`src/rtl/bus_pkg.sv`:
```
// Shared types and constants for the bus port buffers: destination ID width,
// broadcast ID, packet type and destination extraction.
package bus_pkg;

  localparam int ID_W    = 8;
  localparam int PCKG_SZ = 16;

  localparam logic [ID_W-1:0] BROADCAST_ID = 8'hFF;

  typedef logic [PCKG_SZ-1:0] pkt_t;

  function automatic logic [ID_W-1:0] dest_of(input pkt_t pkt);
    return pkt[PCKG_SZ-1 -: ID_W];
  endfunction

endpackage

```
`src/rtl/sync_fifo.sv`:
```
// Show-ahead synchronous FIFO: the head is presented combinationally whenever
// the queue holds data, and reads 0 when it is empty.
module sync_fifo #(
  parameter int width = 16,
  parameter int depth = 8
) (
  input  logic                     clk,
  input  logic                     rst_n,
  input  logic                     i_wr,
  input  logic [width-1:0]         i_wr_data,
  input  logic                     i_rd,
  output logic [width-1:0]         o_rd_data,
  output logic                     o_full,
  output logic                     o_empty,
  output logic [$clog2(depth):0]   o_count,
  output logic                     o_wr_ok,
  output logic                     o_ovf,
  output logic                     o_udf
);

  localparam int AW = $clog2(depth);
  localparam logic [AW:0] FULL_CNT = (AW+1)'(depth);

  logic [AW-1:0]    r_wr_ptr;
  logic [AW-1:0]    r_rd_ptr;
  logic [AW:0]      r_count;
  logic [width-1:0] r_mem [depth];

  logic w_empty;
  logic w_full;
  logic w_rd_ok;
  logic w_wr_ok;

  assign w_empty = (r_count == {(AW+1){1'b0}});
  assign w_full  = (r_count == FULL_CNT);
  assign w_rd_ok = i_rd & ~w_empty;
  // A write into a full queue is still taken when the head leaves the same cycle.
  assign w_wr_ok = i_wr & (~w_full | w_rd_ok);

  // Pointer and occupancy state.
  always_ff @(posedge clk or negedge rst_n) begin
    if (!rst_n) begin
      r_wr_ptr <= {AW{1'b0}};
      r_rd_ptr <= {AW{1'b0}};
      r_count  <= {(AW+1){1'b0}};
    end else begin
      if (w_wr_ok) begin
        r_wr_ptr <= r_wr_ptr + {{(AW-1){1'b0}}, 1'b1};
      end
      if (w_rd_ok) begin
        r_rd_ptr <= r_rd_ptr + {{(AW-1){1'b0}}, 1'b1};
      end
      case ({w_wr_ok, w_rd_ok})
        2'b10:   r_count <= r_count + {{AW{1'b0}}, 1'b1};
        2'b01:   r_count <= r_count - {{AW{1'b0}}, 1'b1};
        default: r_count <= r_count;
      endcase
    end
  end

  // Storage array; contents are only observable through the gated head.
  always_ff @(posedge clk) begin
    if (w_wr_ok) begin
      r_mem[r_wr_ptr] <= i_wr_data;
    end
  end

  assign o_rd_data = w_empty ? {width{1'b0}} : r_mem[r_rd_ptr];
  assign o_full    = w_full;
  assign o_empty   = w_empty;
  assign o_count   = r_count;
  assign o_wr_ok   = w_wr_ok;
  assign o_ovf     = i_wr & ~w_wr_ok;
  assign o_udf     = i_rd & w_empty;

endmodule

```
`src/rtl/bus_port_fifo.sv`:
```
// Per-device bus port: TX queue toward the arbiter, RX queue from the bus,
// destination check on received packets, drop counter and sticky error flags.
module bus_port_fifo
  import bus_pkg::*;
#(
  parameter int              pckg_sz   = 16,
  parameter int              depth     = 8,
  parameter logic [ID_W-1:0] id        = 8'h00,
  parameter logic [ID_W-1:0] broadcast = BROADCAST_ID
) (
  input  logic                     clk,
  input  logic                     reset,
  input  logic                     dev_wr,
  input  logic [pckg_sz-1:0]       dev_wr_data,
  output logic                     tx_full,
  output logic                     pndng,
  output logic [pckg_sz-1:0]       D_pop,
  input  logic                     pop,
  input  logic                     push,
  input  logic [pckg_sz-1:0]       D_push,
  input  logic                     dev_rd,
  output logic [pckg_sz-1:0]       dev_rd_data,
  output logic                     rx_empty,
  output logic [$clog2(depth):0]   rx_count,
  output logic                     tx_ovf,
  output logic                     rx_ovf,
  output logic                     tx_udf,
  output logic                     misroute,
  output logic [7:0]               drop_cnt
);

  logic                   w_tx_empty;
  logic                   w_tx_ovf;
  logic                   w_tx_udf;
  logic [$clog2(depth):0] w_tx_count_unused;
  logic                   w_tx_wr_ok_unused;
  logic                   w_rx_wr_ok;
  logic                   w_rx_ovf;
  logic                   w_rx_full_unused;
  logic                   w_rx_udf_unused;
  logic [ID_W-1:0]        w_dest;
  logic                   w_misroute;

  logic       r_tx_ovf;
  logic       r_rx_ovf;
  logic       r_tx_udf;
  logic       r_misroute;
  logic [7:0] r_drop_cnt;

  sync_fifo #(.width(pckg_sz), .depth(depth)) u_tx_fifo (
    .clk       (clk),
    .rst_n     (reset),
    .i_wr      (dev_wr),
    .i_wr_data (dev_wr_data),
    .i_rd      (pop),
    .o_rd_data (D_pop),
    .o_full    (tx_full),
    .o_empty   (w_tx_empty),
    .o_count   (w_tx_count_unused),
    .o_wr_ok   (w_tx_wr_ok_unused),
    .o_ovf     (w_tx_ovf),
    .o_udf     (w_tx_udf)
  );

  sync_fifo #(.width(pckg_sz), .depth(depth)) u_rx_fifo (
    .clk       (clk),
    .rst_n     (reset),
    .i_wr      (push),
    .i_wr_data (D_push),
    .i_rd      (dev_rd),
    .o_rd_data (dev_rd_data),
    .o_full    (w_rx_full_unused),
    .o_empty   (rx_empty),
    .o_count   (rx_count),
    .o_wr_ok   (w_rx_wr_ok),
    .o_ovf     (w_rx_ovf),
    .o_udf     (w_rx_udf_unused)
  );

  // Only packets that actually land in the RX queue are route-checked.
  assign w_dest     = D_push[pckg_sz-1 -: ID_W];
  assign w_misroute = w_rx_wr_ok & (w_dest != id) & (w_dest != broadcast);

  // Sticky error flags and the saturating drop counter.
  always_ff @(posedge clk or negedge reset) begin
    if (!reset) begin
      r_tx_ovf   <= 1'b0;
      r_rx_ovf   <= 1'b0;
      r_tx_udf   <= 1'b0;
      r_misroute <= 1'b0;
      r_drop_cnt <= 8'h00;
    end else begin
      r_tx_ovf   <= r_tx_ovf   | w_tx_ovf;
      r_rx_ovf   <= r_rx_ovf   | w_rx_ovf;
      r_tx_udf   <= r_tx_udf   | w_tx_udf;
      r_misroute <= r_misroute | w_misroute;
      if (w_rx_ovf && (r_drop_cnt != 8'hFF)) begin
        r_drop_cnt <= r_drop_cnt + 8'h01;
      end else begin
        r_drop_cnt <= r_drop_cnt;
      end
    end
  end

  assign pndng    = ~w_tx_empty;
  assign tx_ovf   = r_tx_ovf;
  assign rx_ovf   = r_rx_ovf;
  assign tx_udf   = r_tx_udf;
  assign misroute = r_misroute;
  assign drop_cnt = r_drop_cnt;

endmodule
```
`config.mk`:
```
export PLATFORM = ihp-sg13g2
export DESIGN_NAME = bus_port_fifo
export DESIGN_NICKNAME = d
export VERILOG_FILES = /design/src/rtl/bus_pkg.sv /design/src/rtl/sync_fifo.sv /design/src/rtl/bus_port_fifo.sv
export SDC_FILE = /design/constraint.sdc
export NUM_CORES = 1
export LEC_CHECK = 0
export ABC_AREA = 1
export ABC_CLOCK_PERIOD_IN_PS = 1050
export BUFFER_PORTS_ARGS = -buffer_cell sg13g2_buf_2
export CAP_MARGIN = 30
export CORE_MARGIN = 17
export CORE_UTILIZATION = 25
export CTS_CLUSTER_SIZE = 5
export DETAILED_ROUTE_END_ITERATION = 16
export SLEW_MARGIN = 20
export SYNTH_ARGS = -nofsm -noshare
export SYNTH_HDL_FRONTEND = slang
export SYNTH_SLANG_ARGS = --single-unit
```
`constraint.sdc`:
```
create_clock -name clk -period 1.05 [get_ports clk]
set_clock_uncertainty 0.05 [all_clocks]
set_input_delay 0.21 -clock clk [delete_from_list [all_inputs] [get_ports clk]]
set_output_delay 0.21 -clock clk [all_outputs]
set_load 0.01 [all_outputs]
```
### Word level (Yosys, flattened, before mapping)

Memories as Yosys holds them, arrays and structs flattened.
Cells that the tools add are included.

* multiplexer cells: 8
* add/sub/neg operators: 9
* reduce and logical (&&, ||, !) cells: 6
* equal/unequal tests: 8
* bitwise gates (word level): 21

Operators by type and width (number)
* $mux 16: 2
* $ne 8x8->1 const B: 2
* $pmux 4 s2: 2
* $add 3x1->3 const B: 4
* $and 1x1->1: 9
* $add 4x1->4 const B: 2
* $add 8x1->8 const B: 1
* $eq 4x4->1 const B: 2
* $logic_not 4->1: 2
* $reduce_bool 8->1: 1
* $sub 4x1->4 const B: 2
* $not 1->1: 6
* $or 1x1->1: 6
* $eq 2x1->1 const B: 2
* $eq 2x2->1 const B: 2
* $mux 1: 4
* $reduce_bool 2->1: 2
* $logic_and 1x1->1: 1

* memories kept: 2
* output and inout bits: 51
* flip-flop bits (word level): 32
* RAM bits: 256
* bits of input ports: 38

Memories
* u_rx_fifo.r_mem: words 8, width 16, read ports 1, clocked after memory_dff 0, wr ports 1, line sync_fifo.sv:27 `logic [width-1:0] r_mem [depth];`
* u_tx_fifo.r_mem: words 8, width 16, read ports 1, clocked after memory_dff 0, wr ports 1, line sync_fifo.sv:27

### Depth between registers and ports, before layout

Gate-level depths: netlist (run 1).

* depth after elaboration: 8
* mapped depth: 12
* gate-level depth less buffers: 10

### By module

From an unflattened synthesis (run 1), not the netlist that was laid out.

* cell total of the unflattened synthesis: 1496
* area total of the unflattened synthesis: 26474.2 µm²

By module, submodules not included
* sync_fifo (u_rx_fifo): cells each 713, instances 1, area each 12770.8 µm²
* sync_fifo (u_tx_fifo): cells each 716, instances 1, area each 12622.0 µm²
* bus_port_fifo: cells each 67, instances 1, area each 1081.4 µm²

### Worst setup path after synthesis (run 1)

No wires, ideal clock.

* path kind: register to register
* start: reg u_tx_fifo.r_count[0], in the netlist u_tx_fifo.o_count[0]
* end: mem u_tx_fifo.r_mem[0][10]
* setup slack: -0.097 ns
* data required time: 0.880 ns
* cell stages (with the launch flop): 11
* arrival time: 0.976 ns
* library setup time: 0.120 ns
* buffers on the path: 2
* cells stage by stage: dfrbpq_1 > buf_8 > nor3_2 > nand3_1 > nand2_2 > inv_4 > nand2b_2 > nor3_2 > buf_8 > nor2_2 > a21oi_2

* word-level cells in the longest chain between the ends: 7
* elaborated cells between the ends (all ways): 9
* those cells by class: eq/ne: 1; mux: 2; bitwise: 5; reduce/logical: 1

Ends and longest elaborated chain
* start: declaration: line sync_fifo.sv:26 `logic [AW:0] r_count;`
* start signal: assignment: line sync_fifo.sv:45 `r_count <= {(AW+1){1'b0}};`
* start signal: assignment: line sync_fifo.sv:54 `2'b10: r_count <= r_count + {{AW{1'b0}}, 1'b1};`
* start signal: assignment: line sync_fifo.sv:55 `2'b01: r_count <= r_count - {{AW{1'b0}}, 1'b1};`
* $logic_not 4->1: line sync_fifo.sv:34 `assign w_empty = (r_count == {(AW+1){1'b0}});`
* $not 1->1: line sync_fifo.sv:36 `assign w_rd_ok = i_rd & ~w_empty;`
* $and 1x1->1: line sync_fifo.sv:36
* $or 1x1->1 (*): line sync_fifo.sv:38 `assign w_wr_ok = i_wr & (~w_full | w_rd_ok);`
* $and 1x1->1 (*): line sync_fifo.sv:38
* $mux 1 (*): line sync_fifo.sv:63 `if (w_wr_ok) begin`
* $mux 1 (implied by the code) (*): line sync_fifo.sv:64 `r_mem[r_wr_ptr] <= i_wr_data;`
* end: declaration: line sync_fifo.sv:27

Every way passes the cells marked *; elsewhere a longest branch is shown, timed or not.

### Final worst setup path (run 1)

* start: reg u_tx_fifo.r_rd_ptr[0]
* end: out D_pop[3]

* word-level cells in the longest chain between the ends: 2

Ends and longest elaborated chain
* start: declaration: line sync_fifo.sv:25 `logic [AW-1:0] r_rd_ptr;`
* start signal: assignment: line sync_fifo.sv:44 `r_rd_ptr <= {AW{1'b0}};`
* start signal: assignment: line sync_fifo.sv:51 `r_rd_ptr <= r_rd_ptr + {{(AW-1){1'b0}}, 1'b1};`
* $mem_v2 8x16
* $mux 16: line sync_fifo.sv:68 `assign o_rd_data = w_empty ? {width{1'b0}} : r_mem[r_rd_ptr];`
* end: declaration: line bus_port_fifo.sv:17 `output logic [pckg_sz-1:0] D_pop,`

No other way between the ends.

==> metrics.md, run 1 <==
| Metric | Value |
|---|---|
| Status | finished, violations left |
| Violations in the final reports | max-fanout violations, negative setup slack |
| Most numerous cell in the Yosys netlist | dfrbpq_1 |
| Critical Path Start Type | flop |
| Slowest-stage cell, CP | dfrbpq_2 |
| Tmin final | 1.53 ns |
| CP endpoint kind | output pin |
| Max Fclk | 0.652 GHz |
| CTS buffer count | 75 |
| Final setup vio count | 308 |
| Cells after Synth | 1,489 |
| Slew Viols, Final | 0 |
| Non-filler instance count after layout | around 2,200 |
| Metal4 routed WL | 1420 um |
| Avg Vias per Cell | 5.57 |
| Avg Inst Size Synth | ~17 um^2 |
| Leak Pwr | around 4200 nW |
| Post-DP HPWL | 39,100 um |
| Gr usage total | 0.0564 |
| #FFs+latches synth | 288 |
| Die width | between 300 and 400 um |
| Post-synth top flop | dfrbpq_1 |
| Fin crit share | 1.46 |
| Pre-CTS setup slack | -0.280 ns |
| Total wire length | 55,600 um |
| FF/Latch Area | 14,100 um^2 |
| Setup TNS | -50.47 ns |
| Drt wl/cell | between 20 and 30 um |
| Die Y | 353 um |
| Placed cell count | 1,995 |
| Synth top area share | 0.555 |
| DRT Pass-1 Iters | 5 |
| Initial Utilization | 0.255 |
| Worst slew margin | 0.899 |
| Post-route setup slack | -0.483 ns |
| MaxCap Viol Count | 0 |
| RSZ-0062 raised after global routing | yes |
| DRT Metal2 WL | roughly 30,000 um |
| Die area | roughly 120,000 um^2 |
| WL Metal3 | around 25,000 um |
| ANT cells | 0 |
| Cell taking the most area after synthesis | dfrbpq_1 |
| Synth Warn # | 1 |
| Critical Path, Cell by Cell | buf_8 -> buf_16 -> buf_8 -> o21ai_1 -> nand3_1 -> and3_1 -> buf_2 |
| Vias in the first global route | 12,400 |
| Reg clk slew, reported paths | 0.02 ns |
| Global-route wire length before repair | 84,700 um |
| Buffers added on ports | 88 |
| Worst EP required | around 0.79 ns |
| Clk Latency, worst-skew pair | a little over 0.3 ns |
| Io pins | around 90 |
| CTS tree | done |
| Largest net degree at the start of global routing | 17 |
| Critical Path AT | 1.27 ns |
| Nets | ~2,200 |
| Synth top cells by count | dfrbpq_1 (288), o21ai_1 (232), nand2_1 (216), nand3_1 (105), inv_1 (98) |
| Area of the multi-input gates | around 10,000 um^2 |
| Sequential-to-total area share from yosys stat | 0.555 |
| CTS Root Cell | buf_16 |
| Worst Tran Pin Value | roughly 0.25 ns |
| Well Taps | 0 |
| Pwr Density | 1540 nW/um^2 |
| Hold Crit Class | primary input to flop |
| Highest Signal Layer | Metal5 |
| Mapped Area | 25,400 um^2 |
| Site Rows | 83 |
| Count of different cell masters after synthesis | 29 |
| Synth top area cells | dfrbpq_1 (55%), o21ai_1 (8.3%), nand2_1 (6.2%) |
| H-tree Lvls | 4 |
| CTS Buffer Depth | 3 |
| DRC | 0 |
| Area Growth Syn to Fin | 52.0% |
| Initial antenna violation count | 0 |
| Final Hold Vio Count | 0 |
| # fillers | 5,933 |
| Total congestion overflow | 0 |
| Share of layout cells above drive strength 1 | 0.353 |
| Clock Sink Count | ~290 |
| DR iter-0 viols | about 600 |
| CP max stage delay | approximately 0.22 ns |
| Peak VDD IR | 35.9 mV |
| Kind of critical path | flop to output pin |
| DR vias | roughly 12,000 |
| Core Footprint | 99,800 um^2 |
| Highest net fanout along the worst path | 8 |
| GPL Wtd Cong | 0.504 |
| Most frequent CP cell | buf_8 |
| Antenna Nets Post-Route | 0 |
| Pins over their fanout limit | 1 |
==> layer usage <==
| metal | track usage | up-vias |
|---|---|---|
| Metal1 | - | 6328 |
| Metal2 | 0.135 | 5455 |
| Metal3 | 0.0939 | 244 |
| Metal4 | 0.000674 | 2 |
| Metal5 | 0 | - |
==> path summary, 6_finish.rpt <==
| path | from | end | slack, ns | cells past startpoint |
|---|---|---|---|---|
| setup / recovery | u_tx_fifo.r_rd_ptr[0] | D_pop[3] | -0.48 | 7 |
| hold / removal | dev_wr_data[2] | u_tx_fifo.r_mem[1][2] | 0.04 | 3 |
| setup reg to reg | u_tx_fifo.o_count[1] | u_tx_fifo.r_mem[1][11] | -0.24 | 11 |
| hold reg to reg | tx_ovf | tx_ovf | 0.23 | 2 |
| max in group asynchronous | reset | u_tx_fifo.r_rd_ptr[2] | 0.51 | 2 |
| min in group asynchronous | reset | tx_udf | 0.12 | 1 |
==> kinds of logic (layout without fill, tap and decap cells) <==
logic type      Yosys count  count (layout)  share of synthesized area
buf+inv                 198             614                     0.0694
xor+xnor                 18              18                     0.0103
simple gates            581             581                      0.206
compound gates          403             403                      0.159
flops                   288             288                      0.555
other cells               1             256                   0.000285
==> what timing repair did <==
| action | CTS | global route |
|---|---|---|
| pin swaps | 55 | 63 |
| setup buffers | 48 | 39 |
| hold buffers | 14 | 0 |
| gates cloned | 0 | 0 |
| endpoints found under the setup margin | 304 | 317 |
| hold endpoints to repair | 23 | 0 |
| gates resized for setup | 290 | 159 |
==> power by group <==
part           internal (mW)  switching (mW)
sequential              21.8            2.06
clock                   11.2            4.29
combinational           11.0            9.19
==> final cells by class <==
| type | count | share of cell area |
|---|---|---|
| multi-input combinational | 1002 | 0.262 |
| clock buffer | 85 | 0.0958 |
| inverter | 100 | 0.0159 |
| tie | 256 | 0.0481 |
| sequential | 288 | 0.366 |
| timing repair buffer | 428 | 0.213 |
| clock inverter | 1 | 0.000188 |
==> critical path: cells and delay by family (launching register included) <==
kind / cells / cell delay, ns
buffers and inverters: 4 / 0.37
and+or+nand+nor: 2 / 0.24
AOI/OAI and AO/OA: 1 / 0.13
DFF: 1 / 0.22
==> flip-flops by register name, summed over array words and instances (netlist names) <==
register / count
u_tx_fifo.r_wr_ptr: 3
u_tx_fifo.o_count: 4
u_rx_fifo.r_rd_ptr: 3
u_rx_fifo.r_mem: 128
tx_ovf: 1
tx_udf: 1
rx_ovf: 1
misroute: 1
u_tx_fifo.r_mem: 128
u_rx_fifo.o_count: 4
drop_cnt: 8
u_rx_fifo.r_wr_ptr: 3
u_tx_fifo.r_rd_ptr: 3
==> metrics by stage <==
stage	power [mW]	utilization	hold WS [ns]	cell area [um^2]
after floorplan	32.4	-	0.215	27500
after global placement	38.6	0.306	0.224	30600
after detailed placement	39.2	0.306	0.227	30600
after CTS	57.7	0.374	0.000159	37300
after global routing	62.1	0.387	0.00873	38600
final	59.5	0.387	0.0397	38600
==> layout by cell type (no fill, tap or decap), drive strengths merged, types with 14 or more instances in the layout <==
cell / Yosys / layout
nand2: 263 / 263
nand3: 105 / 105
buf: 98 / 499
o21ai: 232 / 232
a22oi: 36 / 36
and3: 32 / 32
a21oi: 133 / 133
dlygate4sd3: 0 / 14
tiehi: 1 / 256
xnor2: 15 / 15
nor2: 89 / 89
dfrbpq: 288 / 288
nand2b: 66 / 66
inv: 100 / 101
Note: power is estimated with default switching activity, not from simulation.
==> run 2: changes to the inputs <==
- BUFFER_PORTS_ARGS: -buffer_cell sg13g2_buf_2 -> -buffer_cell sg13g2_buf_1
- PLACE_DENSITY_LB_ADDON: not set -> 0.2
==> run 2 against run 1 <==
Effect of this change:
- the run still ends with max-fanout violations, negative setup slack unresolved
- worst setup slack better by 0.029 ns
- highest routed layer unchanged
- count of clock-buffer cells in the layout stayed put
- power is 2.3% lower
- flip-flop and latch count stayed put
- via count is 5.1% lower
- critical path depth stayed put
- die area stayed put
- sequential share of layout area is 1.1 points higher
- largest power group unchanged
==> metrics.md, run 2 (synthesized netlist as in run 1, its figures left out) <==
| Metric | Value |
|---|---|
| Share of layout cells above drive strength 1 | 0.313 (-0.0400) |
| Vias in the first global route | 12,100 (-2.8%) |
| Pwr Density | 1550 nW/um^2 (+0.53%) |
| Flop2flop setup slack | -0.25 ns (about the same) |
| Buffers added on ports | 88 (unchanged) |
| Leak Pwr | 4230 nW (-0.10%) |
| Util after Layout | 0.376 (-0.0108) |
| Drt wl/cell | 25.6 um (-0.58%) |
| RSZ-0062 raised after global routing | yes |
| MaxCap Viol Count | 0 (unchanged) |
| Nets | 2,168 (-0.96%) |
| R2R cell count | 13 (+2) |
| CTS Root Cell | buf_16 |
| Antenna Nets Post-Route | 0 (unchanged) |
| Hold Crit Depth | 3 (unchanged) |
| DR vias | 11,400 (-5.1%) |
| DP Area | 30,600 um^2 (+0.20%) |
| Status | finished, violations left |
| Reg2reg end | u_tx_fifo.r_mem[3][13] |
| CTS Buffer Depth | 3 (unchanged) |
| Peak VDD IR | 17.0 mV (-52%) |
| Post-DP HPWL | 40,200 um (+2.7%) |
| Highest net fanout along the worst path | 4 (-4) |
| Kind of critical path | flop to output pin |
| Initial Utilization | 0.255 (unchanged) |
| Area Growth Syn to Fin | 47.7% |
| GPL Wtd Cong | 0.486 (-3.5%) |
| CTS tree | done |
| Critical Path AT | 1.24 ns (-0.03 ns) |
| CTS buffer count | 75 (unchanged) |
| Critical Path Start Type | flop |
| Well Taps | 0 (unchanged) |
| Worst Tran Pin Value | 0.257 ns (+0.00435 ns) |
| Hold Crit Class | primary input to flop |
| Worst EP required | 0.79 ns (about the same) |
| # fillers | 6,207 (+4.6%) |
| Pre-CTS setup slack | -0.213 ns (+0.0672 ns) |
| Hold wc startpoint | dev_wr_data[12] |
| Avg Vias per Cell | 5.33 (-4.2%) |
| Total Power | 58.1 mW (-2.3%) |
| Die area | 125,000 um^2 (unchanged) |
| Tmin final | 1.50 ns (-0.0290 ns) |
| H-tree Lvls | 4 (unchanged) |
| Non-filler instance count after layout | 2,139 (-0.97%) |
| Gr usage total | 0.0573 (+0.000815) |
| Most common cell after layout, fill and taps aside | dfrbpq_1 |
| Io pins | 89 (unchanged) |
| Die width | 353 um (unchanged) |
| Pins over their fanout limit | 1 (unchanged) |
| Clk Latency, worst-skew pair | 0.32 ns (about the same) |
| Violations in the final reports | max-fanout violations, negative setup slack |
| Worst hold slack | 0.0514 ns (+0.0118 ns) |
| Most frequent cells in the layout | dfrbpq_1 (274), tiehi (256), o21ai_1 (232), buf_1 (149), buf_16 (135) |
| RR Startpoint | u_tx_fifo.o_count[2] |
| Slew Viols, Final | 0 (unchanged) |
| Total wire length | 54,700 um (-1.5%) |
| Clock Sink Count | 288 (unchanged) |
| ANT cells | 0 (unchanged) |
| Max Fclk | 0.665 GHz (+1.9%) |
| DRC | 0 (unchanged) |
| Fin crit share | 1.43 (-0.0276) |
| Final Instance Area | 37,600 um^2 (-2.8%) |
| Core Footprint | 99,800 um^2 (unchanged) |
| Final Hold Vio Count | 0 (unchanged) |
| DR iter-0 viols | 465 (-22%) |
| Worst slew margin | 0.897 (-0.00174) |
| Final setup vio count | 307 (-0.32%) |
| Hold Path Sink | u_tx_fifo.r_mem[1][12] |
| Reg clk slew, reported paths | 0.02 ns (about the same) |
| Setup TNS | -54.15 ns (-3.69 ns) |
| CP endpoint kind | output pin |
| Post-route setup slack | -0.454 ns (+0.0290 ns) |
| Largest net degree at the start of global routing | 17 (unchanged) |
| Site Rows | 83 (unchanged) |
| Global-route wire length before repair | 83,000 um (-1.9%) |
| Initial antenna violation count | 0 (unchanged) |
| Worst setup path start | u_tx_fifo.r_rd_ptr[1] |
| Placed cell count | 2,001 (+0.30%) |
| Die Y | 353 um (unchanged) |
| Total congestion overflow | 0 (unchanged) |
| DRT Pass-1 Iters | 4 (-1) |
## run 2: cell types whose count changed in the layout (fill, tap and decap cells not counted), moves of 13 or more
| cell | delta |
|---|---|
| buf_1 | +52 |
| buf_2 | -59 |
| buf_4 | +13 |
| nand2_2 | -17 |
| nand2_1 | +17 |
| buf_16 | -17 |
## run 2: timing repair
action / CTS / global route
setup buffers: 32 / 25
resized for setup: 193 / 179
endpoints found under the hold margin: 17 / 0
hold buffers: 10 / 0
setup endpoints to repair: 310 / 323
pin swaps: 31 / 42
## run 2: metal layers
metal | up-vias | GRT usage | part of all wire | wire length [um]
Metal3 | 96 | 0.0951 | 0.45 | 24700
Metal5 | - | 0 | 0.00026 | 14
Metal2 | 5048 | 0.138 | 0.54 | 29500
Metal4 | 4 | 0.000236 | 0.010 | 545
Metal1 | 6263 | - | - | -
## run 2: final cells by class
class / instances / area, um^2 / share of cell area
Clock inverter: 1 / 7.26 / 0.000193
Clock buffer: 85 / 3700 / 0.0986
Tie cell: 256 / 1860 / 0.0495
Sequential cell: 288 / 14100 / 0.376
Timing Repair Buffer: 407 / 7270 / 0.193
Inverter: 100 / 597 / 0.0159
Multi-Input combinational cell: 1002 / 10000 / 0.266
## run 2: worst max-delay path by stage
stage | endpoint | slack, ns | cells after the start
final | D_pop[15] | -0.45 | 7
after global routing | dev_rd_data[0] | -0.57 | 7
after CTS | dev_rd_data[15] | -0.51 | 8
after detailed placement | dev_rd_data[9] | -0.21 | 8
after global placement | D_pop[3] | -0.20 | 7
after floorplan | u_tx_fifo.r_mem[0][10] | -0.1 | 10
## run 2: report_power, final
part	internal (mW)	total, mW	switching, mW
Clock	11.2	15.6	4.34
Sequential	21.8	23.7	1.95
Combinational	10.2	18.8	8.64
Total	43.2	58.1	14.9
## run 2: worst max-delay path, stage by stage (launching register included)
cell,delay (ns)
dfrbpq_2,0.20
nor2b_2,0.16
buf_8,0.12
buf_1,0.07
a22oi_1,0.09
nand3_1,0.06
and3_1,0.14
buf_2,0.10
==> run 3: changes to the inputs <==
- CORE_MARGIN: 17 -> 20
- PLACE_DENSITY: not set -> 0.51
- PLACE_DENSITY_LB_ADDON: 0.2 -> not set
==> run 3 against run 2 <==
Effect of this change:
- the run still ends with max-fanout violations, negative setup slack unresolved
- combinational power grew 11%
- global-route usage is 0.070 points lower
- via count is 1.7% higher
- critical path depth rose by 2
- sequential power about the same
- sequential share of layout area fell by 1.2 points
- die area up 3.4%
- critical endpoint is now D_pop[2]
==> metrics.md, run 3 (synthesized netlist as in run 1, its figures left out) <==
| Metric | Value |
|---|---|
| Status | finished, violations left |
| Violations in the final reports | max-fanout violations, negative setup slack |
| Initial antenna violation count | 0 (unchanged) |
| Setup TNS | -56.83 ns (-2.67 ns) |
| Most common cell after layout, fill and taps aside | dfrbpq_1 |
| DR vias | 11,600 (+1.7%) |
| Worst EP required | 0.79 ns (about the same) |
| Pwr Density | 1550 nW/um^2 (about the same) |
| DRC | 0 (unchanged) |
| DRT Pass-1 Iters | 4 (unchanged) |
| Reg clk slew, reported paths | 0.02 ns (about the same) |
| Site Rows | 83 (unchanged) |
| Most frequent cells in the layout | dfrbpq_1 (273), tiehi (256), o21ai_1 (232), buf_16 (158), buf_1 (149) |
| FF/Latch Area | 14,100 um^2 (about the same) |
| Clk Latency, worst-skew pair | 0.31 ns (about the same) |
| R2R cell count | 11 (-2) |
| CTS buffer count | 75 (unchanged) |
| Pins over their fanout limit | 1 (unchanged) |
| MaxCap Viol Count | 0 (unchanged) |
| Max Fclk | 0.657 GHz (-1.2%) |
| Kind of critical path | flop to output pin |
| CP endpoint | D_pop[2] |
| Drt wl/cell | 25.8 um (+0.87%) |
| Die width | 359 um (+1.7%) |
| Worst setup path start | u_tx_fifo.r_rd_ptr[1] |
| DR iter-0 viols | 383 (-18%) |
| Core Footprint | 100,000 um^2 (+0.15%) |
| Largest net degree at the start of global routing | 17 (unchanged) |
| Final Hold Vio Count | 0 (unchanged) |
| Vias in the first global route | 12,400 (+2.4%) |
| Final setup vio count | 312 (+1.6%) |
| RSZ-0062 raised after global routing | yes |
| H-tree Lvls | 4 (unchanged) |
| RR Startpoint | u_tx_fifo.o_count[1] |
| Critical Path AT | 1.26 ns (+0.02 ns) |
| CTS tree | done |
| Fin crit share | 1.45 (+0.0167) |
| Antenna Nets Post-Route | 0 (unchanged) |
| Total wire length | 55,800 um (+2.0%) |
| Clock Sink Count | 288 (unchanged) |
| CTS Root Cell | buf_16 |
| Gr usage total | 0.0566 (-0.000702) |
| Post-route setup slack | -0.471 ns (-0.0175 ns) |
| Flop2flop setup slack | -0.27 ns (-0.02 ns) |
| ANT cells | 0 (unchanged) |
| Reg2reg end | u_tx_fifo.r_mem[1][2] |
| CTS Buffer Depth | 3 (unchanged) |
| Buffers added on ports | 88 (unchanged) |
| Initial Utilization | 0.254 (-0.000384) |
| Global-route wire length before repair | 85,000 um (+2.3%) |
| Highest net fanout along the worst path | 6 (+2) |
| Total congestion overflow | 0 (unchanged) |
| Die area | 129,000 um^2 (+3.4%) |
| Post-DP HPWL | 40,300 um (+0.41%) |
| Peak VDD IR | 59.2 mV (+250%) |
| Slew Viols, Final | 0 (unchanged) |
| Die Y | 359 um (+1.7%) |
| DP Area | 30,700 um^2 (+0.37%) |
| Final Instance Area | 38,900 um^2 (+3.4%) |
| Well Taps | 0 (unchanged) |
| Area of the multi-input gates | 10,200 um^2 (+2.0%) |
| Metal4 routed WL | 513 um (-5.9%) |
| Tmin final | 1.52 ns (+0.0175 ns) |
| Worst slew margin | 0.881 (-0.0160) |
| # fillers | 6,111 (-1.5%) |
| Avg Vias per Cell | 5.37 (+0.62%) |
| Area Growth Syn to Fin | 52.8% |
| Io pins | 89 (unchanged) |
| CP endpoint kind | output pin |
| Share of layout cells above drive strength 1 | 0.344 (+0.0312) |
| Nets | 2,190 (+1.0%) |
| Hold Crit Class | primary input to flop |
| GPL Wtd Cong | 0.488 (+0.29%) |
| Critical Path Start Type | flop |
| Leak Pwr | 4200 nW (-0.74%) |
| Worst Tran Pin Value | 0.297 ns (+0.0400 ns) |
| WL Metal3 | 25,400 um (+2.7%) |
| DRT Metal2 WL | 29,900 um (+1.6%) |
## run 3: area by class of cell
cell class	count	area share
flip-flops and latches	288	0.364
multi-input cells	1002	0.262
inverters	100	0.0155
tie cells	256	0.0478
clock inverters	1	0.000187
clock buffers	87	0.0957
repair buffers	429	0.215
## run 3: power by group
group / total (mW) / internal, mW / switching, mW
sequential: 23.8 / 21.8 / 1.97
combinational: 20.8 / 11.7 / 9.18
clock: 15.6 / 11.2 / 4.32
## run 3: stage by stage
stage	power, mW	utilization	cells	worst slack [ns]	hold WS, ns
floorplan	32.4	-	1744	-0.0965	0.215
CTS	59.0	0.377	2160	-0.550	0.00246
detailed placement	39.2	0.307	2009	-0.355	0.223
finish	60.1	0.389	2163	-0.471	0.0431
global route	63.2	0.389	2163	-0.592	0.0125
global placement	39.0	0.307	2009	-0.272	0.223
## run 3: how the worst min path moves through the flow
stage                                      start                endpoint  slack [ns]  cells after the start
final                             dev_wr_data[9]   u_tx_fifo.r_mem[1][9]        0.04                      3
after global placement                    rx_ovf                  rx_ovf        0.22                      1
after detailed placement                  tx_ovf                  tx_ovf        0.22                      2
after CTS                         dev_wr_data[9]   u_tx_fifo.r_mem[1][9]       0.002                      3
after floorplan           u_rx_fifo.r_mem[0][10]  u_rx_fifo.r_mem[0][10]        0.21                      2
after global routing              dev_wr_data[5]   u_tx_fifo.r_mem[5][5]        0.01                      3
## run 3: layer usage
metal | track usage | share of wire | up-vias
Metal5 | 0 | 0.000036 | -
Metal4 | 0 | 0.0092 | 2
Metal3 | 0.0965 | 0.45 | 103
Metal2 | 0.133 | 0.54 | 5186
Metal1 | - | - | 6319
## run 3: critical path, stage by stage, from the launching register on
cell and delay, ns:
dfrbpq_2 0.19, buf_2 0.08, nand2_2 0.04, inv_4 0.05, buf_16 0.09, buf_8 0.07, a22oi_1 0.13, nand3_1 0.10
and3_1 0.11, buf_2 0.09
## run 3: what timing repair did
| action | CTS | global route |
|---|---|---|
| setup endpoints to repair | 303 | 320 |
| hold buffers | 2 | 0 |
| hold endpoints to repair | 2 | 0 |
| setup buffers | 65 | 21 |
| pin swaps | 62 | 79 |
| resized for setup | 344 | 171 |
